This run uses the IHP SG13G2 PDK with a modified .lib file. The gates' delay, capacitance and power values were changed, so the results differ from those of the original IHP SG13G2. The other PDK files (.lef, .gds, wire RC) are unchanged.

## src/rtl/adc_scan_ctrl_if.sv

```systemverilog
// Signal bundle between adc_scan_ctrl (slave) and its configuration/sequencer side (master).
// START/STOP are one-cycle requests sampled on the clock edge; SEQ_START is a one-cycle trigger and SEQ_DONE is a level the sequencer raises once per conversion.
interface adc_scan_ctrl_if #(
    parameter int SCAN_CNT_BITS = 16,
    parameter int PERIOD_BITS   = 16
);
    logic                     START;
    logic                     STOP;
    logic [7:0]               CHAN_MASK;
    logic [SCAN_CNT_BITS-1:0] NUM_SCANS;
    logic [7:0]               SETTLE;
    logic [PERIOD_BITS-1:0]   PERIOD;
    logic                     SEQ_DONE;
    logic [2:0]               SEL;
    logic                     SEQ_START;
    logic                     BUSY;
    logic                     DONE;
    logic [SCAN_CNT_BITS-1:0] SCAN_CNT;
    logic                     OVERRUN;
    logic                     TIMEOUT_ERR;
    logic [2:0]               state_dbg;

    modport master (
        output START, STOP, CHAN_MASK, NUM_SCANS, SETTLE, PERIOD, SEQ_DONE,
        input  SEL, SEQ_START, BUSY, DONE, SCAN_CNT, OVERRUN, TIMEOUT_ERR, state_dbg
    );

    modport slave (
        input  START, STOP, CHAN_MASK, NUM_SCANS, SETTLE, PERIOD, SEQ_DONE,
        output SEL, SEQ_START, BUSY, DONE, SCAN_CNT, OVERRUN, TIMEOUT_ERR, state_dbg
    );
endinterface

```

## src/rtl/adc_scan_ctrl.sv

```systemverilog
// ADC01 conversion scheduler: steps SEL through a channel mask, triggers and paces conversions, counts scans.
// Optional SEQ_DONE watchdog compiled in with ADC_SCAN_TIMEOUT_EN; otherwise TIMEOUT_ERR stays 0.
module adc_scan_ctrl #(
    parameter int SCAN_CNT_BITS = 16,
    parameter int PERIOD_BITS   = 16,
    parameter int TIMEOUT       = 65535
) (
    input  logic           BUS_CLK,
    input  logic           BUS_RST,
    adc_scan_ctrl_if.slave bus
);
    typedef enum logic [2:0] {
        S_IDLE, S_SELECT, S_SETTLE, S_TRIG, S_WAIT_DONE, S_PACE
    } state_e;

    localparam int CW      = ((PERIOD_BITS > 8) ? PERIOD_BITS : 8) + 2;
    localparam int WD_BITS = $clog2(TIMEOUT + 1);
`ifdef ADC_SCAN_TIMEOUT_EN
    localparam bit WD_EN = 1'b1;
`else
    localparam bit WD_EN = 1'b0;
`endif

    state_e                   state_q, state_d;
    logic [7:0]               mask_q, mask_d;
    logic [SCAN_CNT_BITS-1:0] num_q, num_d;
    logic [7:0]               settle_q, settle_d;
    logic [PERIOD_BITS-1:0]   period_q, period_d;
    logic [3:0]               ptr_q, ptr_d;
    logic [7:0]               settle_cnt_q, settle_cnt_d;
    logic [PERIOD_BITS-1:0]   per_cnt_q, per_cnt_d;
    logic [WD_BITS-1:0]       wd_q, wd_d;
    logic                     stop_pend_q, stop_pend_d;
    logic [2:0]               sel_q, sel_d;
    logic                     seq_start_q, seq_start_d;
    logic                     busy_q, busy_d;
    logic                     done_q, done_d;
    logic [SCAN_CNT_BITS-1:0] scan_cnt_q, scan_cnt_d;
    logic                     overrun_q, overrun_d;
    logic                     timeout_err_q, timeout_err_d;

    logic [2:0]               next_ch;
    logic                     more_ch;
    logic [PERIOD_BITS-1:0]   per_inc;
    logic                     pace_ok;

    // Lowest enabled channel at or above the pointer.
    always_comb begin
        next_ch = '0;
        more_ch = 1'b0;
        for (int i = 7; i >= 0; i--) begin
            if (mask_q[i] && (4'(i) >= ptr_q)) begin
                next_ch = 3'(i);
                more_ch = 1'b1;
            end
        end
    end

    assign per_inc = (per_cnt_q == '1) ? per_cnt_q : per_cnt_q + PERIOD_BITS'(1);
    // Release pacing early by the SELECT + SETTLE + TRIG overhead so trigger spacing equals PERIOD.
    assign pace_ok = (CW'(per_cnt_q) + CW'(settle_q) + CW'(2)) >= CW'(period_q);

    always_comb begin
        state_d       = state_q;
        mask_d        = mask_q;
        num_d         = num_q;
        settle_d      = settle_q;
        period_d      = period_q;
        ptr_d         = ptr_q;
        settle_cnt_d  = settle_cnt_q;
        per_cnt_d     = per_cnt_q;
        wd_d          = wd_q;
        stop_pend_d   = stop_pend_q;
        sel_d         = sel_q;
        done_d        = 1'b0;
        scan_cnt_d    = scan_cnt_q;
        overrun_d     = overrun_q;
        timeout_err_d = timeout_err_q;

        case (state_q)
            S_IDLE: begin
                if (bus.START && (bus.CHAN_MASK != 8'd0)) begin
                    mask_d        = bus.CHAN_MASK;
                    num_d         = bus.NUM_SCANS;
                    settle_d      = bus.SETTLE;
                    period_d      = bus.PERIOD;
                    scan_cnt_d    = '0;
                    overrun_d     = 1'b0;
                    timeout_err_d = 1'b0;
                    ptr_d         = '0;
                    state_d       = S_SELECT;
                end
            end
            S_SELECT: begin
                if (bus.STOP) begin
                    state_d = S_IDLE;
                end else begin
                    sel_d        = next_ch;
                    ptr_d        = {1'b0, next_ch} + 4'd1;
                    settle_cnt_d = 8'd1;
                    state_d      = (settle_q == 8'd0) ? S_TRIG : S_SETTLE;
                end
            end
            S_SETTLE: begin
                if (bus.STOP) begin
                    state_d = S_IDLE;
                end else if (settle_cnt_q == settle_q) begin
                    state_d = S_TRIG;
                end else begin
                    settle_cnt_d = settle_cnt_q + 8'd1;
                end
            end
            S_TRIG: begin
                per_cnt_d = PERIOD_BITS'(1);
                wd_d      = WD_BITS'(1);
                if (bus.STOP) stop_pend_d = 1'b1;
                state_d = S_WAIT_DONE;
            end
            S_WAIT_DONE: begin
                per_cnt_d = per_inc;
                if (wd_q < WD_BITS'(TIMEOUT)) wd_d = wd_q + WD_BITS'(1);
                if (bus.STOP) stop_pend_d = 1'b1;
                if (bus.SEQ_DONE) begin
                    if (per_cnt_q > period_q) overrun_d = 1'b1;
                    state_d = (stop_pend_q || bus.STOP) ? S_IDLE : S_PACE;
                end else if (WD_EN && (wd_q >= WD_BITS'(TIMEOUT))) begin
                    timeout_err_d = 1'b1;
                    state_d       = S_IDLE;
                end
            end
            S_PACE: begin
                per_cnt_d = per_inc;
                if (bus.STOP) begin
                    state_d = S_IDLE;
                end else if (pace_ok) begin
                    if (more_ch) begin
                        state_d = S_SELECT;
                    end else begin
                        scan_cnt_d = scan_cnt_q + SCAN_CNT_BITS'(1);
                        ptr_d      = '0;
                        if ((num_q != '0) && (scan_cnt_d == num_q)) begin
                            done_d  = 1'b1;
                            state_d = S_IDLE;
                        end else begin
                            state_d = S_SELECT;
                        end
                    end
                end
            end
            default: state_d = S_IDLE;
        endcase

        if (state_d == S_IDLE) stop_pend_d = 1'b0;
        // Outputs are registered from the next state so they line up with the state they describe.
        seq_start_d = (state_d == S_TRIG);
        busy_d      = (state_d != S_IDLE);
    end

    always_ff @(posedge BUS_CLK or posedge BUS_RST) begin
        if (BUS_RST) begin
            state_q       <= S_IDLE;
            mask_q        <= '0;
            num_q         <= '0;
            settle_q      <= '0;
            period_q      <= '0;
            ptr_q         <= '0;
            settle_cnt_q  <= '0;
            per_cnt_q     <= '0;
            wd_q          <= '0;
            stop_pend_q   <= 1'b0;
            sel_q         <= '0;
            seq_start_q   <= 1'b0;
            busy_q        <= 1'b0;
            done_q        <= 1'b0;
            scan_cnt_q    <= '0;
            overrun_q     <= 1'b0;
            timeout_err_q <= 1'b0;
        end else begin
            state_q       <= state_d;
            mask_q        <= mask_d;
            num_q         <= num_d;
            settle_q      <= settle_d;
            period_q      <= period_d;
            ptr_q         <= ptr_d;
            settle_cnt_q  <= settle_cnt_d;
            per_cnt_q     <= per_cnt_d;
            wd_q          <= wd_d;
            stop_pend_q   <= stop_pend_d;
            sel_q         <= sel_d;
            seq_start_q   <= seq_start_d;
            busy_q        <= busy_d;
            done_q        <= done_d;
            scan_cnt_q    <= scan_cnt_d;
            overrun_q     <= overrun_d;
            timeout_err_q <= timeout_err_d;
        end
    end

    assign bus.SEL         = sel_q;
    assign bus.SEQ_START   = seq_start_q;
    assign bus.BUSY        = busy_q;
    assign bus.DONE        = done_q;
    assign bus.SCAN_CNT    = scan_cnt_q;
    assign bus.OVERRUN     = overrun_q;
    assign bus.TIMEOUT_ERR = timeout_err_q;
    assign bus.state_dbg   = state_q;
endmodule

```

## src/flat_wrapper.sv

```systemverilog
// flat-port wrapper written by rule: the top's interface ports become plain ports
module adc_scan_ctrl_flat 
#(
    parameter int SCAN_CNT_BITS = 16,
    parameter int PERIOD_BITS   = 16,
    parameter int TIMEOUT       = 65535
)
  (BUS_CLK, BUS_RST, bus_START, bus_STOP, bus_CHAN_MASK, bus_NUM_SCANS, bus_SETTLE, bus_PERIOD, bus_SEQ_DONE, bus_SEL, bus_SEQ_START, bus_BUSY, bus_DONE, bus_SCAN_CNT, bus_OVERRUN, bus_TIMEOUT_ERR, bus_state_dbg);
  adc_scan_ctrl_if #(.SCAN_CNT_BITS(SCAN_CNT_BITS), .PERIOD_BITS(PERIOD_BITS)) bus_i ();
  input  logic BUS_CLK;
  input  logic BUS_RST;
  input wire logic [$bits(bus_i.START)-1:0] bus_START;
  input wire logic [$bits(bus_i.STOP)-1:0] bus_STOP;
  input wire logic [$bits(bus_i.CHAN_MASK)-1:0] bus_CHAN_MASK;
  input wire logic [$bits(bus_i.NUM_SCANS)-1:0] bus_NUM_SCANS;
  input wire logic [$bits(bus_i.SETTLE)-1:0] bus_SETTLE;
  input wire logic [$bits(bus_i.PERIOD)-1:0] bus_PERIOD;
  input wire logic [$bits(bus_i.SEQ_DONE)-1:0] bus_SEQ_DONE;
  output wire logic [$bits(bus_i.SEL)-1:0] bus_SEL;
  output wire logic [$bits(bus_i.SEQ_START)-1:0] bus_SEQ_START;
  output wire logic [$bits(bus_i.BUSY)-1:0] bus_BUSY;
  output wire logic [$bits(bus_i.DONE)-1:0] bus_DONE;
  output wire logic [$bits(bus_i.SCAN_CNT)-1:0] bus_SCAN_CNT;
  output wire logic [$bits(bus_i.OVERRUN)-1:0] bus_OVERRUN;
  output wire logic [$bits(bus_i.TIMEOUT_ERR)-1:0] bus_TIMEOUT_ERR;
  output wire logic [$bits(bus_i.state_dbg)-1:0] bus_state_dbg;
  assign bus_i.START = bus_START;
  assign bus_i.STOP = bus_STOP;
  assign bus_i.CHAN_MASK = bus_CHAN_MASK;
  assign bus_i.NUM_SCANS = bus_NUM_SCANS;
  assign bus_i.SETTLE = bus_SETTLE;
  assign bus_i.PERIOD = bus_PERIOD;
  assign bus_i.SEQ_DONE = bus_SEQ_DONE;
  assign bus_SEL = bus_i.SEL;
  assign bus_SEQ_START = bus_i.SEQ_START;
  assign bus_BUSY = bus_i.BUSY;
  assign bus_DONE = bus_i.DONE;
  assign bus_SCAN_CNT = bus_i.SCAN_CNT;
  assign bus_OVERRUN = bus_i.OVERRUN;
  assign bus_TIMEOUT_ERR = bus_i.TIMEOUT_ERR;
  assign bus_state_dbg = bus_i.state_dbg;
  adc_scan_ctrl #(.SCAN_CNT_BITS(SCAN_CNT_BITS), .PERIOD_BITS(PERIOD_BITS), .TIMEOUT(TIMEOUT)) u_core (.BUS_CLK(BUS_CLK), .BUS_RST(BUS_RST), .bus(bus_i));
endmodule
```

## config.mk

```make
export PLATFORM = ihp-sg13g2
export DESIGN_NAME = adc_scan_ctrl_flat
export DESIGN_NICKNAME = d
export VERILOG_FILES = /design/src/rtl/adc_scan_ctrl_if.sv /design/src/rtl/adc_scan_ctrl.sv /design/src/flat_wrapper.sv
export SDC_FILE = /design/constraint.sdc
export NUM_CORES = 1
export LEC_CHECK = 0
export ABC_AREA = 1
export BUFFER_PORTS_ARGS = -buffer_cell sg13g2_buf_1
export CORE_MARGIN = 25
export CORE_UTILIZATION = 60
export CTS_CLUSTER_SIZE = 6
export DETAILED_ROUTE_END_ITERATION = 7
export LIB_FILES = /design/modified/sg13g2_stdcell_typ_1p20V_25C.lib
export PLACE_DENSITY = 0.81
export REMOVE_ABC_BUFFERS = 1
export SETUP_SLACK_MARGIN = 0.2
export SYNTH_ARGS = -nofsm -noshare
export SYNTH_HDL_FRONTEND = slang
export SYNTH_SLANG_ARGS = --single-unit
```

## constraint.sdc

```tcl
create_clock -name BUS_CLK -period 6.1 [get_ports BUS_CLK]
set_input_delay 0.305 -clock BUS_CLK [delete_from_list [all_inputs] [get_ports BUS_CLK]]
set_output_delay 0.305 -clock BUS_CLK [all_outputs]
set_load 0.01 [all_outputs]
```

## ihp-sg13g2_excerpts/config.mk

```make
# Some lines of ihp-sg13g2/config.mk
# The design's config.mk overrides what is set with ?=.
export DONT_USE_CELLS += \
sg13g2_lgcp_1 \
sg13g2_sighold \
sg13g2_slgcp_1 \
sg13g2_dfrbp_2
export IO_PLACER_V ?= Metal2
export IO_PLACER_H ?= Metal3
export CORE_MARGIN ?= 17.5
export PLACE_DENSITY ?= 0.65
export MIN_ROUTING_LAYER    ?= Metal2
export MAX_ROUTING_LAYER    ?= Metal5
```

## ihp-sg13g2_excerpts/tech.lef

```lef
# Some lines of ihp-sg13g2/lef/sg13g2_tech.lef
LAYER Metal1
  TYPE ROUTING ;
  DIRECTION HORIZONTAL ;
  PITCH 0.42 ;
  WIDTH 0.16 ;
END Metal1
LAYER Metal2
  TYPE ROUTING ;
  DIRECTION VERTICAL ;
  PITCH 0.48 ;
  WIDTH 0.20 ;
END Metal2
LAYER Metal3
  TYPE ROUTING ;
  DIRECTION HORIZONTAL ;
  PITCH 0.42 ;
  WIDTH 0.20 ;
END Metal3
LAYER Metal4
  TYPE ROUTING ;
  DIRECTION VERTICAL ;
  PITCH 0.48 ;
  WIDTH 0.20 ;
END Metal4
LAYER Metal5
  TYPE ROUTING ;
  DIRECTION HORIZONTAL ;
  PITCH 0.42 ;
  WIDTH 0.20 ;
END Metal5
# Some lines of ihp-sg13g2/lef/sg13g2_stdcell.lef
SITE CoreSite
  CLASS CORE ;
  SIZE 0.48 BY 3.78 ;
END CoreSite
```

## ihp-sg13g2_excerpts/setRC.tcl

```tcl
# Some lines of ihp-sg13g2/setRC.tcl
# kohm/um and pF/um, for estimates until the routed wires are extracted.
set_layer_rc -layer Metal2 -resistance 2.53519E-03 -capacitance 1.69121E-04
set_layer_rc -layer Metal3 -resistance 1.54329E-03 -capacitance 1.82832E-04
set_layer_rc -layer Metal4 -resistance 6.31424E-04 -capacitance 1.66454E-04
set_layer_rc -layer Metal5 -resistance 6.84051E-04 -capacitance 8.57431E-05
set_wire_rc -signal -resistance 2.07259E-03 -capacitance 1.73072E-04
set_wire_rc -clock -resistance 2.48603E-03 -capacitance 1.44812E-04
```

## ihp-sg13g2_excerpts/modified/cells.lib

```liberty
/* modified .lib (not the original values) */
/* An excerpt, not the whole library; the values are the modified ones that the flow read. Cells:
   for some kinds of gate, the type with the most instances after synthesis of run 1. Some cells of
   the worst setup path after synthesis of run 1 are included. Some of that path's arcs have their
   delay table, with only the index points near the path's slews and loads. Of an arc's conditions,
   only those that set its delay on the path are kept. The other tables are samples, cut to their
   first index points. Other cells, attributes and tables are omitted. */
/* /design/modified/sg13g2_stdcell_typ_1p20V_25C.lib (modified) */
library (sg13g2_stdcell_typ_1p20V_25C) {
  delay_model : table_lookup;
  capacitive_load_unit (1,pf);
  leakage_power_unit : "1pW";
  time_unit : "1ns";
  voltage_unit : "1V";
  nom_voltage : 1.2;
  power_lut_template (POWER_7x7ds1) {
    variable_1 : input_transition_time;
    variable_2 : total_output_net_capacitance;
  }
  lu_table_template (TIMING_DELAY_7x7ds1) {
    variable_1 : input_net_transition;
    variable_2 : total_output_net_capacitance;
  }
  power_lut_template (passive_POWER_7x1ds1) {
    variable_1 : input_transition_time;
  }
  cell (sg13g2_a21oi_1) {
    area : 9.072;
    cell_leakage_power : 125.925;
    pin (Y) {
      direction : "output";
      function : "!((A1*A2)+B1)";
      max_capacitance : 0.3;
      timing () {
        related_pin : "A1";
        timing_sense : negative_unate;
        timing_type : combinational;
        cell_rise (TIMING_DELAY_7x7ds1) {
          index_1 ("0.0186, 0.0966");
          index_2 ("0.001, 0.0234");
          values ( \
            "0.0853766, 0.325239", \
            "0.132219, 0.384315" \
          );
        }
      }
    }
    pin (A1) {
      direction : "input";
      capacitance : 0.00310434;
    }
    pin (A2) {
      direction : "input";
      capacitance : 0.00314097;
    }
    pin (B1) {
      direction : "input";
      capacitance : 0.00296464;
    }
  }
  cell (sg13g2_and2_1) {
    area : 9.072;
    cell_leakage_power : 218.8;
    pin (X) {
      direction : "output";
      function : "(A*B)";
      max_capacitance : 0.3;
      timing () {
        related_pin : "A";
        timing_sense : positive_unate;
        timing_type : combinational;
        cell_rise (TIMING_DELAY_7x7ds1) {
          index_1 ("0.0186, 0.0966");
          index_2 ("0.001, 0.0234, 0.039");
          values ( \
            "0.119998, 0.244498, 0.323601", \
            "0.178262, 0.304523, 0.383488" \
          );
        }
      }
    }
    pin (A) {
      direction : "input";
      capacitance : 0.00269511;
    }
    pin (B) {
      direction : "input";
      capacitance : 0.00268829;
    }
  }
  cell (sg13g2_buf_1) {
    area : 7.2576;
    cell_leakage_power : 115.833;
    pin (X) {
      direction : "output";
      function : "A";
      max_capacitance : 0.3;
    }
    pin (A) {
      direction : "input";
      capacitance : 0.00237656;
    }
  }
  cell (sg13g2_buf_16) {
    area : 45.36;
    pin (X) {
      direction : "output";
      function : "A";
      max_capacitance : 4.8;
      timing () {
        related_pin : "A";
        timing_sense : positive_unate;
        timing_type : combinational;
        cell_fall (TIMING_DELAY_7x7ds1) {
          index_1 ("0.0186, 0.0966");
          index_2 ("0.001, 0.3744, 0.624");
          values ( \
            "0.116777, 0.239686, 0.305827", \
            "0.18529, 0.310593, 0.376571" \
          );
        }
      }
    }
    pin (A) {
      direction : "input";
      capacitance : 0.0179024;
    }
  }
  cell (sg13g2_dfrbpq_1) {
    area : 48.9888;
    cell_leakage_power : 490.095;
    pin (Q) {
      direction : "output";
      function : "IQ";
      max_capacitance : 0.3;
      timing () {
        related_pin : "CLK";
        timing_sense : non_unate;
        timing_type : rising_edge;
        cell_rise (TIMING_DELAY_7x7ds1) {
          index_1 ("0.0186, 0.0966, 0.174");
          index_2 ("0.001, 0.0234");
          values ( \
            "0.282925, 0.401016", \
            "0.350928, 0.470061", \
            "0.397389, 0.516302" \
          );
        }
      }
    }
    pin (CLK) {
      direction : "input";
      capacitance : 0.00254811;
      internal_power () {
        rise_power (passive_POWER_7x1ds1) {
          index_1 ("0.0186, 0.0966");
          values ( \
            "0.0082851, 0.00799537" \
          );
        }
      }
    }
    pin (D) {
      direction : "input";
      capacitance : 0.00130605;
    }
    pin (RESET_B) {
      direction : "input";
      capacitance : 0.00467973;
    }
    ff (IQ,IQN) {
      clear : "RESET_B'";
      clocked_on : "CLK";
      next_state : "D";
    }
  }
  cell (sg13g2_inv_1) {
    area : 5.4432;
    cell_leakage_power : 48.5125;
    pin (Y) {
      direction : "output";
      function : "!(A)";
      max_capacitance : 0.3;
    }
    pin (A) {
      direction : "input";
      capacitance : 0.00203589;
    }
  }
  cell (sg13g2_inv_2) {
    area : 7.2576;
    pin (Y) {
      direction : "output";
      function : "!(A)";
      max_capacitance : 0.6;
      timing () {
        related_pin : "A";
        timing_sense : negative_unate;
        timing_type : combinational;
        cell_rise (TIMING_DELAY_7x7ds1) {
          index_1 ("0.0186, 0.0966");
          index_2 ("0.001, 0.0468, 0.078");
          values ( \
            "0.0253922, 0.119709, 0.18112", \
            "0.0478022, 0.179937, 0.24381" \
          );
        }
      }
    }
    pin (A) {
      direction : "input";
      capacitance : 0.00402916;
    }
  }
  cell (sg13g2_mux2_1) {
    area : 18.144;
    cell_leakage_power : 194.608;
    pin (X) {
      direction : "output";
      function : "(!S*A0)+(S*A1)";
      max_capacitance : 0.3;
      timing () {
        related_pin : "A0";
        timing_sense : positive_unate;
        timing_type : combinational;
        cell_rise (TIMING_DELAY_7x7ds1) {
          index_1 ("0.0186, 0.0966, 0.174");
          index_2 ("0.001, 0.0234, 0.039");
          values ( \
            "0.105757, 0.200291, 0.259712", \
            "0.153296, 0.248276, 0.307826", \
            "0.185647, 0.281822, 0.341564" \
          );
        }
      }
    }
    pin (A0) {
      direction : "input";
      capacitance : 0.00244688;
    }
    pin (A1) {
      direction : "input";
      capacitance : 0.00253846;
    }
    pin (S) {
      direction : "input";
      capacitance : 0.00444427;
    }
  }
  cell (sg13g2_nand2_1) {
    area : 7.2576;
    cell_leakage_power : 117.806;
    pin (Y) {
      direction : "output";
      function : "!(A*B)";
      max_capacitance : 0.3;
      internal_power () {
        related_pin : "B";
        rise_power (POWER_7x7ds1) {
          index_1 ("0.0186, 0.0966, 0.174");
          index_2 ("0.001, 0.0234");
          values ( \
            "0.0017647, 0.00189817", \
            "0.00162669, 0.00177502", \
            "0.00173194, 0.00171923" \
          );
        }
      }
    }
    pin (A) {
      direction : "input";
      capacitance : 0.00225103;
    }
    pin (B) {
      direction : "input";
      capacitance : 0.00232293;
    }
  }
  cell (sg13g2_nand2b_2) {
    area : 14.5152;
    pin (Y) {
      direction : "output";
      function : "!(!A_N*B)";
      max_capacitance : 0.6;
      timing () {
        related_pin : "B";
        timing_sense : negative_unate;
        timing_type : combinational;
        cell_fall (TIMING_DELAY_7x7ds1) {
          index_1 ("0.0966, 0.174");
          index_2 ("0.001, 0.0468");
          values ( \
            "0.0553452, 0.194229", \
            "0.0686775, 0.235131" \
          );
        }
      }
    }
    pin (A_N) {
      direction : "input";
      capacitance : 0.00171575;
    }
    pin (B) {
      direction : "input";
      capacitance : 0.00438021;
    }
  }
  cell (sg13g2_nor2_1) {
    area : 7.2576;
    cell_leakage_power : 109.459;
    pin (Y) {
      direction : "output";
      function : "!(A+B)";
      max_capacitance : 0.3;
      internal_power () {
        related_pin : "B";
        rise_power (POWER_7x7ds1) {
          index_1 ("0.0186, 0.0966");
          index_2 ("0.001, 0.0234");
          values ( \
            "0.00122381, 0.00145271", \
            "0.0011781, 0.00131394" \
          );
        }
      }
    }
    pin (A) {
      direction : "input";
      capacitance : 0.00285824;
    }
    pin (B) {
      direction : "input";
      capacitance : 0.00274392;
    }
  }
  cell (sg13g2_nor2_2) {
    area : 10.8864;
    pin (Y) {
      direction : "output";
      function : "!(A+B)";
      max_capacitance : 0.3;
      timing () {
        related_pin : "B";
        timing_sense : negative_unate;
        timing_type : combinational;
        cell_rise (TIMING_DELAY_7x7ds1) {
          index_1 ("0.0186, 0.0966, 0.174");
          index_2 ("0.001, 0.0234");
          values ( \
            "0.0316821, 0.101304", \
            "0.0526166, 0.135907", \
            "0.0633889, 0.164845" \
          );
        }
      }
    }
    pin (A) {
      direction : "input";
      capacitance : 0.00545512;
    }
    pin (B) {
      direction : "input";
      capacitance : 0.00526806;
    }
  }
  cell (sg13g2_o21ai_1) {
    area : 9.072;
    cell_leakage_power : 122.841;
    pin (Y) {
      direction : "output";
      function : "!((A1+A2)*B1)";
      max_capacitance : 0.3;
      timing () {
        related_pin : "A1";
        timing_sense : negative_unate;
        timing_type : combinational;
        cell_rise (TIMING_DELAY_7x7ds1) {
          index_1 ("0.0186, 0.0966, 0.174");
          index_2 ("0.001, 0.0234");
          values ( \
            "0.0735256, 0.24599", \
            "0.104883, 0.281635", \
            "0.125272, 0.312142" \
          );
        }
      }
    }
    pin (A1) {
      direction : "input";
      capacitance : 0.00323669;
    }
    pin (A2) {
      direction : "input";
      capacitance : 0.00320698;
    }
    pin (B1) {
      direction : "input";
      capacitance : 0.00308124;
    }
  }
  cell (sg13g2_tielo) {
    area : 7.2576;
    cell_leakage_power : 60.1619;
    pin (L_LO) {
      direction : "output";
      function : "0";
    }
  }
  cell (sg13g2_xnor2_1) {
    area : 14.5152;
    cell_leakage_power : 159.709;
    pin (Y) {
      direction : "output";
      function : "!(A^B)";
      max_capacitance : 0.3;
      timing () {
        related_pin : "B";
        timing_sense : positive_unate;
        timing_type : combinational;
        when : "A";
        cell_rise (TIMING_DELAY_7x7ds1) {
          index_1 ("0.0186, 0.0966, 0.174");
          index_2 ("0.001, 0.0234, 0.039");
          values ( \
            "0.120487, 0.238766, 0.314536", \
            "0.177586, 0.298532, 0.375006", \
            "0.215372, 0.3379, 0.414741" \
          );
        }
      }
    }
    pin (A) {
      direction : "input";
      capacitance : 0.00455365;
    }
    pin (B) {
      direction : "input";
      capacitance : 0.00412153;
    }
  }
}
```

(results with the modified .lib)
Cells and area after synthesis of run 1, for the excerpt's cell types
{"lib_cell": "nand2_1", "n": 196, "area_um2": 1422.5}
{"lib_cell": "inv_1", "n": 121, "area_um2": 658.6}
{"lib_cell": "nor2_1", "n": 117, "area_um2": 849.1}
{"lib_cell": "dfrbpq_1", "n": 103, "area_um2": 5045.8}
{"lib_cell": "o21ai_1", "n": 70, "area_um2": 635.0}
{"lib_cell": "buf_1", "n": 18, "area_um2": 130.6}
{"lib_cell": "a21oi_1", "n": 15, "area_um2": 136.1}
{"lib_cell": "mux2_1", "n": 13, "area_um2": 235.9}
{"lib_cell": "xnor2_1", "n": 10, "area_um2": 145.2}
{"lib_cell": "nor2_2", "n": 6, "area_um2": 65.3}
{"lib_cell": "inv_2", "n": 3, "area_um2": 21.8}
{"lib_cell": "nand2b_2", "n": 2, "area_um2": 29.0}
{"lib_cell": "and2_1", "n": 2, "area_um2": 18.1}
{"lib_cell": "buf_16", "n": 1, "area_um2": 45.4}
{"lib_cell": "tielo", "n": 1, "area_um2": 7.3}
{"lib_cell": "other types (17)", "n": 229, "area_um2": 2427.3}
{"lib_cell": "total", "n": 907, "area_um2": 11873.1}

Worst setup path after synthesis of run 1, arc by arc
OpenSTA, ideal clock, no wires.
{"block": "synth_launch", "path_kind": "register to register", "launch_clock_arrival_ns": 0.0000}
{"lib_cell": "dfrbpq_1", "pins": "CLK->Q", "edges": "rise->rise", "in_slew_ns": 0.0000, "fanout": 5, "output_load_pF": 0.0150, "arc_delay_ns": 0.3404}
{"lib_cell": "nand2_2", "pins": "B->Y", "edges": "rise->fall", "in_slew_ns": 0.1283, "fanout": 4, "output_load_pF": 0.0103, "arc_delay_ns": 0.0994}
{"lib_cell": "o21ai_1", "pins": "A1->Y", "edges": "fall->rise", "in_slew_ns": 0.0693, "fanout": 3, "output_load_pF": 0.0106, "arc_delay_ns": 0.1694}
{"lib_cell": "xnor2_1", "pins": "B->Y", "edges": "rise->rise", "in_slew_ns": 0.1565, "fanout": 1, "output_load_pF": 0.0044, "arc_delay_ns": 0.2256}
{"lib_cell": "nand2b_2", "pins": "B->Y", "edges": "rise->fall", "in_slew_ns": 0.1574, "fanout": 3, "output_load_pF": 0.0084, "arc_delay_ns": 0.0918}
{"lib_cell": "inv_2", "pins": "A->Y", "edges": "fall->rise", "in_slew_ns": 0.0690, "fanout": 1, "output_load_pF": 0.0044, "arc_delay_ns": 0.0488}
{"lib_cell": "nand2_2", "pins": "A->Y", "edges": "rise->fall", "in_slew_ns": 0.0373, "fanout": 4, "output_load_pF": 0.0118, "arc_delay_ns": 0.0657}
{"lib_cell": "nor2_2", "pins": "B->Y", "edges": "fall->rise", "in_slew_ns": 0.0576, "fanout": 2, "output_load_pF": 0.0065, "arc_delay_ns": 0.0609}
{"lib_cell": "nand2_2", "pins": "A->Y", "edges": "rise->fall", "in_slew_ns": 0.0526, "fanout": 4, "output_load_pF": 0.0118, "arc_delay_ns": 0.0715}
{"lib_cell": "nor2_2", "pins": "B->Y", "edges": "fall->rise", "in_slew_ns": 0.0599, "fanout": 3, "output_load_pF": 0.0095, "arc_delay_ns": 0.0720}
{"lib_cell": "nand2_2", "pins": "B->Y", "edges": "rise->fall", "in_slew_ns": 0.0649, "fanout": 4, "output_load_pF": 0.0118, "arc_delay_ns": 0.0833}
{"lib_cell": "nor2_2", "pins": "B->Y", "edges": "fall->rise", "in_slew_ns": 0.0584, "fanout": 3, "output_load_pF": 0.0095, "arc_delay_ns": 0.0715}
{"lib_cell": "[... 6 more ...]"}
{"lib_cell": "nor2b_2", "pins": "A->Y", "edges": "fall->rise", "in_slew_ns": 0.0278, "fanout": 2, "output_load_pF": 0.0068, "arc_delay_ns": 0.0516}
{"lib_cell": "nand2_2", "pins": "B->Y", "edges": "rise->fall", "in_slew_ns": 0.0484, "fanout": 1, "output_load_pF": 0.0043, "arc_delay_ns": 0.0572}
{"lib_cell": "nand2_2", "pins": "A->Y", "edges": "fall->rise", "in_slew_ns": 0.0332, "fanout": 1, "output_load_pF": 0.0044, "arc_delay_ns": 0.0333}
{"lib_cell": "nand2_2", "pins": "A->Y", "edges": "rise->fall", "in_slew_ns": 0.0351, "fanout": 2, "output_load_pF": 0.0065, "arc_delay_ns": 0.0511}
{"lib_cell": "nand2_2", "pins": "A->Y", "edges": "fall->rise", "in_slew_ns": 0.0410, "fanout": 2, "output_load_pF": 0.0067, "arc_delay_ns": 0.0398}
{"lib_cell": "nand2_2", "pins": "A->Y", "edges": "rise->fall", "in_slew_ns": 0.0447, "fanout": 1, "output_load_pF": 0.0043, "arc_delay_ns": 0.0484}
{"lib_cell": "nand2_2", "pins": "A->Y", "edges": "fall->rise", "in_slew_ns": 0.0396, "fanout": 5, "output_load_pF": 0.0135, "arc_delay_ns": 0.0517}
{"lib_cell": "nand2_2", "pins": "A->Y", "edges": "rise->fall", "in_slew_ns": 0.0542, "fanout": 1, "output_load_pF": 0.0088, "arc_delay_ns": 0.0640}
{"lib_cell": "buf_8", "pins": "A->X", "edges": "fall->fall", "in_slew_ns": 0.0509, "fanout": 7, "output_load_pF": 0.0309, "arc_delay_ns": 0.1647}
{"lib_cell": "buf_16", "pins": "A->X", "edges": "fall->fall", "in_slew_ns": 0.0520, "fanout": 10, "output_load_pF": 0.0408, "arc_delay_ns": 0.1594}
{"lib_cell": "nand2_1", "pins": "A->Y", "edges": "fall->rise", "in_slew_ns": 0.0457, "fanout": 1, "output_load_pF": 0.0044, "arc_delay_ns": 0.0467}
{"lib_cell": "nand2_2", "pins": "A->Y", "edges": "rise->fall", "in_slew_ns": 0.0577, "fanout": 1, "output_load_pF": 0.0013, "arc_delay_ns": 0.0445}
{"block": "synth_path_end", "t_arrival_ns": 2.6960, "t_required_ns": 5.8815, "slack_ns": 3.1855}

(results with the modified .lib)
==> results.txt, run 1 <==
At the later pin of the worst-skew pair, clock insertion delay measures 620 ps. The number of max-fanout violations in the final report is 1. The number of global-route vias before repair was 6015. The max capacitance violation total is 0. The critical path is of the reg -> reg type. The final count of hold timing violations is 0.

The kind of end point of the critical path is a flip-flop. Once detail routing completed, the nets flagged for antenna violations numbered 0. The effective utilization at floorplan came out at 0.623. The worst path arrival time came out at 4250 ps. The floorplan step defined a die boundary enclosing 36400 um^2.

In this run the cell area measured after placement is 12500 um^2. The first-iteration detailed-routing DRC count came out at 413. The layout overhead on the synthesized area came out at 18.5%. The number of unique standard cell types used by synthesis came out at 32. The die outline height is 191 um. Along the worst path, the maximum fanout reaches 8. TritonCTS built the clock tree.

The die width came out at 191 um. The most frequent cell on the critical path is sg13g2_nand2_2. The number of buffer cells added on primary ports came out at 78.

The buffer levels on the longest clock path is 2. The number of detailed-routing iterations run before antenna repair is 5. The time the worst path needs with I/O delays and setup came out at 3850 ps. The data required time of the critical path came out at 6500 ps. The cell count after placement came out at 1001. The length of routed Metal4 wiring is 872 um.

The setup skew after layout came out at 8.24 ps. In this design, the stage delay of the slowest critical-path cell is 460 ps. The number of inserted diodes came out at 0. The max-slew violation count came out at 0. The area of all placed cells without fillers came out at 14100 um^2. The worst setup path is launched from a flip-flop. The finished layout holds 1075 standard cells, fillers aside. The final weighted congestion of routability-driven global placement is 0.503.

The number of fillers in the final layout came out at 905. For this run, the number of Yosys warnings is 1. The number of buffers inserted during clock tree synthesis came out at 17. Yosys instantiated no cell more often than sg13g2_nand2_1. Dividing the final minimum period by the clock period gives 0.631. The setup violation total in the final timing report came out at 0.

The root cell of the clock tree is sg13g2_buf_8. The final reports fail on fanout limit. The Metal2 wire length came out at 12500 um.

The worst-margin pin slew is 486 ps. The total negative slack for setup checks came out at 0 ps. The areal power density over the cells came out at 155 nW/um^2. The Metal3 routed wirelength came out at 9480 um.

The setup slack of the critical path after layout came out at 2250 ps. The worst supply voltage drop on vdd came out at 3200 uV. The leakage power figure is 0.426 uW.

The clock slew seen by the registers of the worst setup and hold paths came out at 70 ps. Of the cells placed in the final design, the portion with a size suffix greater than 1 is 0.0781. The post-cts repair resize count is 0.

The number of top-level pins is 80. The detailed-route via count came out at 6084. The share of the Yosys chip area taken by registers is 0.425.

Entering global routing, the biggest net connects 17 pins. The synthesized design contains 103 register bits. The average footprint of a synthesized cell is 13.1 um^2. Ranked by total cell area, the synthesized netlist is headed by sg13g2_dfrbpq_1, sg13g2_nand2_1, sg13g2_nor2_1. The global-route usage over all layers is 0.0859. The final layout contains 1121 nets. The worst-case setup slack after placement is 2360 ps. The estimated wirelength of the detail-placed design came out at 17700 um. The flow ran to the end, but the final reports show violations. The first global-routing pass estimated 37000 um of wire.

The class of the worst hold path is in -> reg. The clock sink total came out at 103. Among all stages on the critical path, the largest delay is contributed by sg13g2_dfrbpq_1. In the synthesized netlist, the number of instances is 907. The cell type with the largest total area after synthesis is sg13g2_dfrbpq_1. The upper clock frequency limit is 260 MHz. After synthesis, the most frequently instantiated cells are sg13g2_nand2_1, sg13g2_inv_1, sg13g2_nor2_1.

After detailed routing, the average wire length per cell comes to 21.3 um. The initial antenna violation count was 0. The placeable core area is 19100 um^2. In the synthesized netlist the dominant register cell turns out to be sg13g2_dfrbpq_1.

For this floorplan the total number of well-tap instances is 0. The number of vias per cell is 5.66. The routed wire length is 22900 um. The fraction of synthesized cell area taken by the top area cell type came out at 0.425. Setup repair after global routing left no endpoint under its margin. The number of placement rows is 36. After detailed routing, the number of remaining DRC violations is 0.

The aggregate global routing overflow is 0. The worst-case headroom to the max-slew limit came out at 0.806. The deepest level of the CTS H-tree came out at 4.

The post-synthesis instance area is 11900 um^2.
==> layout by cell type (no fill, tap or decap), types with 5 or more instances in the layout <==
cell,count
sg13g2_nor2b_2,8
sg13g2_dlygate4sd3_1,48
sg13g2_a22oi_1,9
sg13g2_xnor2_1,10
sg13g2_inv_1,121
sg13g2_nor4_1,13
sg13g2_dfrbpq_1,103
sg13g2_nand4_1,24
sg13g2_nand2_2,37
sg13g2_a21oi_1,15
sg13g2_nand2_1,196
sg13g2_nor3_1,35
sg13g2_o21ai_1,70
sg13g2_buf_2,9
sg13g2_buf_16,16
sg13g2_buf_1,118
sg13g2_mux2_1,13
sg13g2_a221oi_1,5
sg13g2_nor2_2,6
sg13g2_nand2b_1,14
sg13g2_nor2b_1,30
sg13g2_nand3_1,32
sg13g2_xor2_1,10
sg13g2_nor2_1,117
==> power by group <==
part | switching (uW) | total [uW] | internal [uW]
sequential | 103 | 1000 | 899
clock | 193 | 454 | 261
combinational | 470 | 728 | 258
==> stage by stage <==
stage          total power [uW]  hold WS, ps  utilization
5_1_grt                    2350         95.3        0.738
2_1_floorplan              1530          422            -
4_1_cts                    2180         33.6        0.737
3_3_place_gp               1690          460        0.653
3_5_place_dp               1710          470        0.653
6_report                   2180         95.9        0.738
==> sequential cells by signal, summed over array words and instances, names as in the netlist <==
signal	count
u_core.bus.BUSY	1
u_core.bus.DONE	1
u_core.bus.OVERRUN	1
u_core.bus.SCAN_CNT	16
u_core.bus.SEL	3
u_core.bus.SEQ_START	1
u_core.bus.state_dbg	3
u_core.mask_q	8
u_core.num_q	16
u_core.per_cnt_q	16
u_core.period_q	16
u_core.ptr_q	4
u_core.settle_cnt_q	8
u_core.settle_q	8
u_core.stop_pend_q	1
==> routing by layer <==
metal   global-route usage  vias up  part of all wire
Metal5                   0        -            0.0013
Metal4                   0        4             0.038
Metal1                   -     3312                 -
Metal2               0.223     2610              0.55
Metal3               0.131      158              0.41
==> final timing paths <==
check	endpoint	depth (start not counted)	slack, ps	startpoint
setup / recovery	u_core.bus.SCAN_CNT[11]	29	2250	u_core.per_cnt_q[0]
max in group asynchronous	u_core.period_q[10]	6	4180	BUS_RST
setup reg to reg	u_core.bus.SCAN_CNT[11]	29	2250	u_core.per_cnt_q[0]
hold reg to reg	u_core.settle_cnt_q[3]	2	500	u_core.settle_cnt_q[3]
hold / removal	u_core.bus.SEQ_START	2	100	bus_STOP
min in group asynchronous	u_core.bus.SCAN_CNT[0]	2	290	BUS_RST
==> area by class of cell <==
| cell class | count | area [um^2] | area share |
|---|---|---|---|
| Clock buffer | 26 | 831 | 0.0591 |
| Tie cell | 1 | 7.26 | 0.000516 |
| Sequential cell | 103 | 5050 | 0.359 |
| Inverter | 124 | 680 | 0.0484 |
| Multi-Input combinational cell | 655 | 5860 | 0.417 |
| Timing Repair Buffer | 166 | 1640 | 0.117 |
==> what timing repair did <==
item / 4_1_cts / 5_1_grt
endpoints found under the hold margin: 47 / 1
hold buffers: 47 / 1
setup buffers: 0 / 0
endpoints found under the setup margin: 0 / 0
==> critical path: cells and delay by family, from the launching register on <==
kind            cells  cell delay (ps)
buf+inv             3              790
compound gates      1              220
flops               1              460
xor+xnor            1              250
simple gates       24             1940
==> cell families after synthesis <==
kind of cell    count (synthesis)  synth area share
buf+inv                       148            0.0805
simple gates                  520             0.367
xor+xnor                       20            0.0245
flops                         103             0.425
compound gates                102            0.0825
mux                            13            0.0199
other cells                     1          0.000611
Note: power is estimated with default switching activity, not from simulation.
==> run 2, diff against run 1 <==
==> constraint.sdc (replaced) <==
create_clock -name BUS_CLK -period 3.7 [get_ports BUS_CLK]
set_input_delay 0.185 -clock BUS_CLK [delete_from_list [all_inputs] [get_ports BUS_CLK]]
set_output_delay 0.185 -clock BUS_CLK [all_outputs]
set_load 0.01 [all_outputs]
(results with the modified .lib)
==> run 2 against run 1 <==
Effect of this change:
- the flow still finishes with violations (fanout limit)
- die area stayed put
- power is 68% higher
- critical path depth is 1 lower
- flip-flop and latch count stayed put
- non-clock buffer count is 18 higher
- clock power is 66% higher
- highest routed layer is now Metal4
- via count is 4.2% higher
==> results.txt, run 2 (synthesized netlist as in run 1, its figures left out) <==
The run finished, with violations left. The checks that failed: fanout limit. The number of global-route vias before repair came out at 6051 (+0.60%). The worst-margin pin slew is 400 ps (-86.2 ps). The maximum number of pins on one net before global-route repair is 17 (unchanged). The CTS tree is built. The topmost layer with routed signal wires is Metal4.

The number of buffers inserted during clock tree synthesis came out at 17 (unchanged). The switching power summed over all nets came out at 1290 uW (+69%). The initial antenna violation count is 0 (unchanged). The final layout net count came out at 1139 (+1.6%). The most common cell after layout, fill and taps aside is sg13g2_nand2_1.

The effective utilization at floorplan came out at 0.623 (unchanged). The worst supply voltage drop on vdd is 6080 uV (+90%). The cell count after placement is 1006 (+0.50%).

The aggregate global routing overflow is 0 (unchanged). The leakage power figure is 0.426 uW (about the same). The share of post-route cells with drive strength above 1 came out at 0.103 (+0.0252). The worst stage delay on the critical path is 390 ps (-70 ps). The path class of the tightest hold or removal check is in -> async. The final weighted congestion of routability-driven global placement came out at 0.495 (-1.6%). The global-route usage over all layers is 0.0876 (+0.00172). The global-route wire length before repair is 37700 um (+1.9%).

The setup skew after layout is 6.09 ps (-2.14 ps). The estimated wirelength of the detail-placed design is 17800 um (+0.41%). The routed wire length came out at 24000 um (+5.0%). The placed standard-cell area came out at 12500 um^2 (+0.34%). The total number of tap cells was 0 (unchanged). The die width came out at 191 um (unchanged).

Setup repair after global routing could not meet its margin everywhere. The share of total power in the clock network is 0.206 (-0.002). The die outline height is 191 um (unchanged). The number of buffer cells added on primary ports is 78 (unchanged). The setup violation total in the final timing report came to 0 (unchanged). The share of the clock period used by the worst path came out at 0.901 (+0.271). The time the worst path needs with I/O delays and setup is 3330 ps (-512 ps). The number of vias per cell is 5.80 (+2.5%). The number of max-fanout violations in the final report came out at 1 (unchanged). The worst path arrival time is 3760 ps (-490 ps). STA classifies the critical path startpoint as a flip-flop.

The Metal3 routed wirelength is 9870 um (+4.0%). The placeable core area came out at 19100 um^2 (unchanged). The clock sink total is 103 (unchanged).

The final count of hold timing violations is 0 (unchanged). The minimum hold slack is 46.4 ps (-49.5 ps). The length of routed Metal4 wiring was 976 um (+12%). The total die area came out at 36400 um^2 (unchanged). The total power consumption of the routed design is 3670 uW (+68%). The number of top-level pins was 80 (unchanged). The Metal2 wire length came to 13200 um (+5.4%).

The data required time of the critical path is 4130 ps (-2370 ps). The antenna violation net count after detailed routing is 0 (unchanged). The relative contribution of sequential cells to total power is 0.452 (-0.007). The final standard cell count with taps included and fillers excluded is 1093 (+1.7%). The library cells used most frequently in the layout, excluding fill and tap cells, are sg13g2_nand2_1, sg13g2_buf_1, sg13g2_inv_1. By instance count, the cell type seen most on the critical path is sg13g2_nand2_2. The areal power density over the cells came out at 255 nW/um^2 (+64%). The design internal power is 2370 uW (+67%). The final routed DRC violation total is 0 (unchanged).

The buffer levels on the longest clock path is 2 (unchanged). The worst-case headroom to the max-slew limit is 0.841 (+0.0344). The max capacitance violation total came out at 0 (unchanged).

The max-slew violation count came out at 0 (unchanged). The largest individual stage delay along the critical path comes from the cell sg13g2_dfrbpq_2. The combinational share of power is 0.342 (+0.009).

The number of inserted diodes came out at 0 (unchanged). The total negative slack for setup checks was 0 ps (unchanged). CTS placed an instance of sg13g2_buf_8 at the clock tree root. The number of placement rows is 36 (unchanged). The detailed-route via count came out at 6342 (+4.2%).

The clock slew seen by the registers of the worst setup and hold paths is 70 ps (about the same). The first-iteration detailed-routing DRC count came out at 353 (-15%). The critical path is of the reg -> reg type. The routed wirelength normalized by instance count was 22.0 um (+3.2%).

The layout overhead on the synthesized area came out at 20.9%. The critical-path maximum fanout is 8 (unchanged). The deepest level of the CTS H-tree came out at 4 (unchanged). The number of detailed-routing iterations run before antenna repair is 6 (+1). The area of all placed cells without fillers is 14400 um^2 (+2.0%). The switching share of power is 0.353 (+0.00252). The clock latency on the worst-skew pair is 630 ps (about the same). The upper clock frequency limit came out at 300 MHz (+15%). The worst setup path is captured at a flip-flop.
==> run 2: critical path, delay by kind of cell (launching register included) <==
family | cells | cell delay (ps)
DFF | 1 | 390
xor gates and xnor gates | 1 | 280
and+or+nand+nor | 24 | 1930
buffers and inverters | 2 | 300
AOI/OAI and AO/OA | 1 | 240
==> run 2: per-stage QoR <==
stage | util | worst slack, ps
2_1_floorplan | - | 155
3_3_place_gp | 0.655 | 384
3_5_place_dp | 0.655 | 279
4_1_cts | 0.741 | 220
5_1_grt | 0.753 | 75.3
6_report | 0.753 | 366
==> run 2: routing by layer <==
metal	vias to the layer above	global-route usage
Metal1	3349	-
Metal2	2787	0.231
Metal3	206	0.131
Metal4	0	0
Metal5	-	0
==> run 2: path summary, 6_finish.rpt <==
check / startpoint / to / slack, ps / depth (start not counted)
worst max register to register: u_core.settle_q[0] / u_core.bus.SCAN_CNT[7] / 370 / 28
max in group asynchronous: BUS_RST / u_core.bus.SCAN_CNT[12] / 2260 / 5
worst min register to register: u_core.settle_cnt_q[3] / u_core.settle_cnt_q[3] / 500 / 2
min in group BUS_CLK: bus_START / u_core.period_q[14] / 80 / 5
worst min-delay path: BUS_RST / u_core.mask_q[7] / 50 / 2
worst max-delay path: u_core.settle_q[0] / u_core.bus.SCAN_CNT[7] / 370 / 28
==> run 2: final cells by class <==
| type | count | area [um^2] |
|---|---|---|
| inverters | 124 | 680 |
| flip-flops and latches | 103 | 5060 |
| clock buffers | 26 | 831 |
| multi-input cells | 655 | 5910 |
| repair buffers | 184 | 1870 |
| tie cells | 1 | 7.26 |
| fillers | 831 | 4720 |
==> run 2: power by group through the flow <==
stage	Clock [uW]	Sequential (uW)	Combinational, uW
4_1_cts	763	1650	1190
6_report	755	1660	1250
3_5_place_dp	0	1670	1160
5_1_grt	808	1690	1440
3_3_place_gp	0	1670	1120
2_1_floorplan	0	1620	897
==> run 2: timing repair <==
item / in CTS / in global routing
hold endpoints to repair: 49 / 0
gates resized for setup: 0 / 32
setup buffers: 0 / 12
endpoints found under the setup margin: 0 / 24
hold buffers: 49 / 0
==> run 3, diff against run 2 <==
==> constraint.sdc (replaced) <==
create_clock -name BUS_CLK -period 3.3 [get_ports BUS_CLK]
set_input_delay 0.165 -clock BUS_CLK [delete_from_list [all_inputs] [get_ports BUS_CLK]]
set_output_delay 0.165 -clock BUS_CLK [all_outputs]
set_load 0.01 [all_outputs]
(results with the modified .lib)
==> run 3 against run 2 <==
Effect of this change:
- the flow finishes with violations (fanout limit, setup timing)
- register-to-register slack lost 370 ps
- clock power grew 12%
- sequential power grew 11%
- flip-flop and latch count unchanged
- die area unchanged
- combinational power increased by 14%
- non-clock buffer count rose by 18
- utilization increased by 0.95 points
- largest power group unchanged
- first-iteration DRC count is 21% higher
- clock-buffer cell count stayed put
==> results.txt, run 3 (synthesized netlist as in run 1, its figures left out) <==
The worst setup path is captured at a flip-flop. The minimum hold slack is 72.0 ps (+25.6 ps). The leakage power figure is 0.411 uW (-3.4%). The number of buffer cells added on primary ports came out at 78 (unchanged). The number of detailed-routing iterations run before antenna repair is 5 (-1). The total negative slack for setup checks is -8.80 ps (-8.80 ps). The routed wire length is 24600 um (+2.4%). The setup violation total in the final timing report was 2 (+2). The number of buffers inserted during clock tree synthesis is 17 (unchanged). The max capacitance violation total came out at 0 (unchanged).

The global-route usage over all layers came to 0.0912 (+0.00355). The data required time of the critical path came to 3730 ps (-400 ps). The cell class contributing the biggest share of worst-path delay is simple AND/OR/NAND/NOR gates. The placeable core area was 19100 um^2 (unchanged).

The time the worst path needs with I/O delays and setup came to 3310 ps (-29.2 ps). The die outline height came out at 191 um (unchanged). The layout overhead on the synthesized area is 22.4%. The max-slew violation count is 0 (unchanged). The die width came out at 191 um (unchanged).

Signal routing reaches up to Metal4. The critical-path maximum fanout came out at 8 (unchanged). The worst stage delay on the critical path came to 420 ps (+30 ps). The routed wirelength normalized by instance count came out at 22.2 um (+0.76%). The worst-case headroom to the max-slew limit came to 0.817 (-0.0237). The initial antenna violation count came out at 0 (unchanged).

The startpoint type of the worst setup path is a flip-flop. The deepest level of the CTS H-tree came out at 4 (unchanged). The buffer levels on the longest clock path came out at 2 (unchanged).

The Metal2 wire length is 12900 um (-2.3%). The areal power density over the cells is 284 nW/um^2 (+11%). The aggregate global routing overflow came to 0 (unchanged). The critical path buffer and inverter count was 3 (+1).

The number of global-route vias before repair came out at 6247 (+3.2%). The final layout net count came to 1157 (+1.6%). The antenna violation net count after detailed routing came to 0 (unchanged). The final count of hold timing violations is 0 (unchanged). The effective utilization at floorplan came to 0.623 (unchanged). The setup slack of the critical path after layout is -5.22 ps (-371 ps). Setup repair after global routing could not meet its margin everywhere. The first-iteration detailed-routing DRC count came to 428 (+21%). The number of vias per cell came out at 5.78 (-0.38%). The number of placement rows came out at 36 (unchanged). The most common cell after layout, fill and taps aside is sg13g2_nand2_1.

The number of max-fanout violations in the final report is 1 (unchanged). TritonCTS built the clock tree. The estimated wirelength of the detail-placed design is 17600 um (-0.93%). Leaving out fill and tap cells, the most frequent cells in the layout are sg13g2_nand2_1, sg13g2_buf_1, sg13g2_inv_1. The final routed DRC violation total is 0 (unchanged). The Metal3 routed wirelength came out at 10100 um (+2.1%).

The length of routed Metal4 wiring is 1660 um (+70%). The clock latency on the worst-skew pair is 630 ps (about the same). The share of the clock period used by the worst path is 1.00 (+0.100). The detailed-route via count is 6422 (+1.3%). The tree is rooted in a sg13g2_buf_8. The final core utilization is 0.762 (+0.00951). The area of all placed cells without fillers was 14500 um^2 (+1.3%). The setup skew after layout is 10.9 ps (+4.79 ps).

The number of top-level pins came out at 80 (unchanged). The clock slew seen by the registers of the worst setup and hold paths was 70 ps (about the same). The global-route wire length before repair was 38900 um (+3.4%). The flow ran to the end, but the final reports show violations.

The worst-case setup slack after placement came out at 4.51 ps (-275 ps). The worst supply voltage drop on vdd was 6530 uV (+7.4%). The path type of the worst setup path is reg -> reg. The clock sink total came out at 103 (unchanged). The tightest min-delay check is of the in -> reg type. The share of post-route cells with drive strength above 1 came out at 0.114 (+0.0109). In this design, the critical path's most frequently occurring cell is sg13g2_nand2_2. The number of fillers in the final layout was 844 (+1.6%). The total number of tap cells was 0 (unchanged). The maximum number of pins on one net before global-route repair is 17 (unchanged).

The largest individual stage delay along the critical path comes from the cell sg13g2_dfrbpq_2. The number of inserted diodes came out at 0 (unchanged). The worst path arrival time is 3730 ps (-30 ps). The worst-margin pin slew is 459 ps (+59.5 ps).

The final weighted congestion of routability-driven global placement came out at 0.501 (+1.2%). The checks that failed: fanout limit, setup timing. The upper clock frequency limit came out at 303 MHz (+0.88%). The total die area is 36400 um^2 (unchanged). The placed standard-cell area is 12500 um^2 (+0.35%).
## run 3: changes by cell type in the layout (fill, tap and decap cells not counted)
cell,before,now
sg13g2_dfrbpq_1,95,92
sg13g2_nor2b_2,10,12
sg13g2_nor3_1,35,34
sg13g2_nand2_2,46,55
sg13g2_nor3_2,2,3
sg13g2_dfrbpq_2,8,11
sg13g2_buf_1,127,146
sg13g2_nand2_1,187,178
sg13g2_buf_2,12,11
sg13g2_nor2b_1,28,26
## run 3: timing repair
action	CTS	global route
pin swaps	5	12
gates cloned	0	0
hold endpoints to repair	49	0
setup endpoints to repair	20	25
setup buffers	13	11
gates resized for setup	16	27
hold buffers	49	0
## run 3: final timing paths
kind	from	endpoint	slack (ps)	cells after the start
hold / removal	bus_SEQ_DONE	u_core.bus.state_dbg[2]	70	6
setup reg to reg	u_core.per_cnt_q[2]	u_core.bus.SCAN_CNT[7]	-5	29
min in group asynchronous	BUS_RST	u_core.mask_q[6]	90	2
hold reg to reg	u_core.settle_cnt_q[3]	u_core.settle_cnt_q[3]	500	2
max in group asynchronous	BUS_RST	u_core.period_q[3]	2020	4
setup / recovery	u_core.per_cnt_q[2]	u_core.bus.SCAN_CNT[7]	-5	29
## run 3: where the power goes
group | internal (uW) | total (uW) | switching, uW
Combinational | 520 | 1430 | 909
Sequential | 1670 | 1850 | 183
Clock | 483 | 848 | 365
## run 3: worst reg2reg max path: cells and delay by family (launching register included)
kind,cells,stage delay (ps)
and+or+nand+nor,25,2010
xor gates and xnor gates,1,200
buffers and inverters,3,470
DFF,1,420
## run 3: layout make-up
| cell class | instances | area [um^2] | share of cell area |
|---|---|---|---|
| Clock buffer | 26 | 831 | 0.0572 |
| Sequential cell | 103 | 5070 | 0.348 |
| Timing Repair Buffer | 202 | 2000 | 0.137 |
| Multi-Input combinational cell | 655 | 5960 | 0.410 |
| Tie cell | 1 | 7.26 | 0.000499 |
| Inverter | 124 | 680 | 0.0468 |
## run 3: metal layers
metal / global-route usage / vias to the layer above
Metal2: 0.231 / 2814
Metal5: 0 / -
Metal3: 0.137 / 231
Metal4: 0.00807 / 0
Metal1: - / 3377
## run 3: through the flow
step,instances,total power [uW]
2_1_floorplan,883,2830
3_3_place_gp,1012,3140
3_5_place_dp,1012,3180
4_1_cts,1100,4080
5_1_grt,1111,4440
6_report,1111,4130
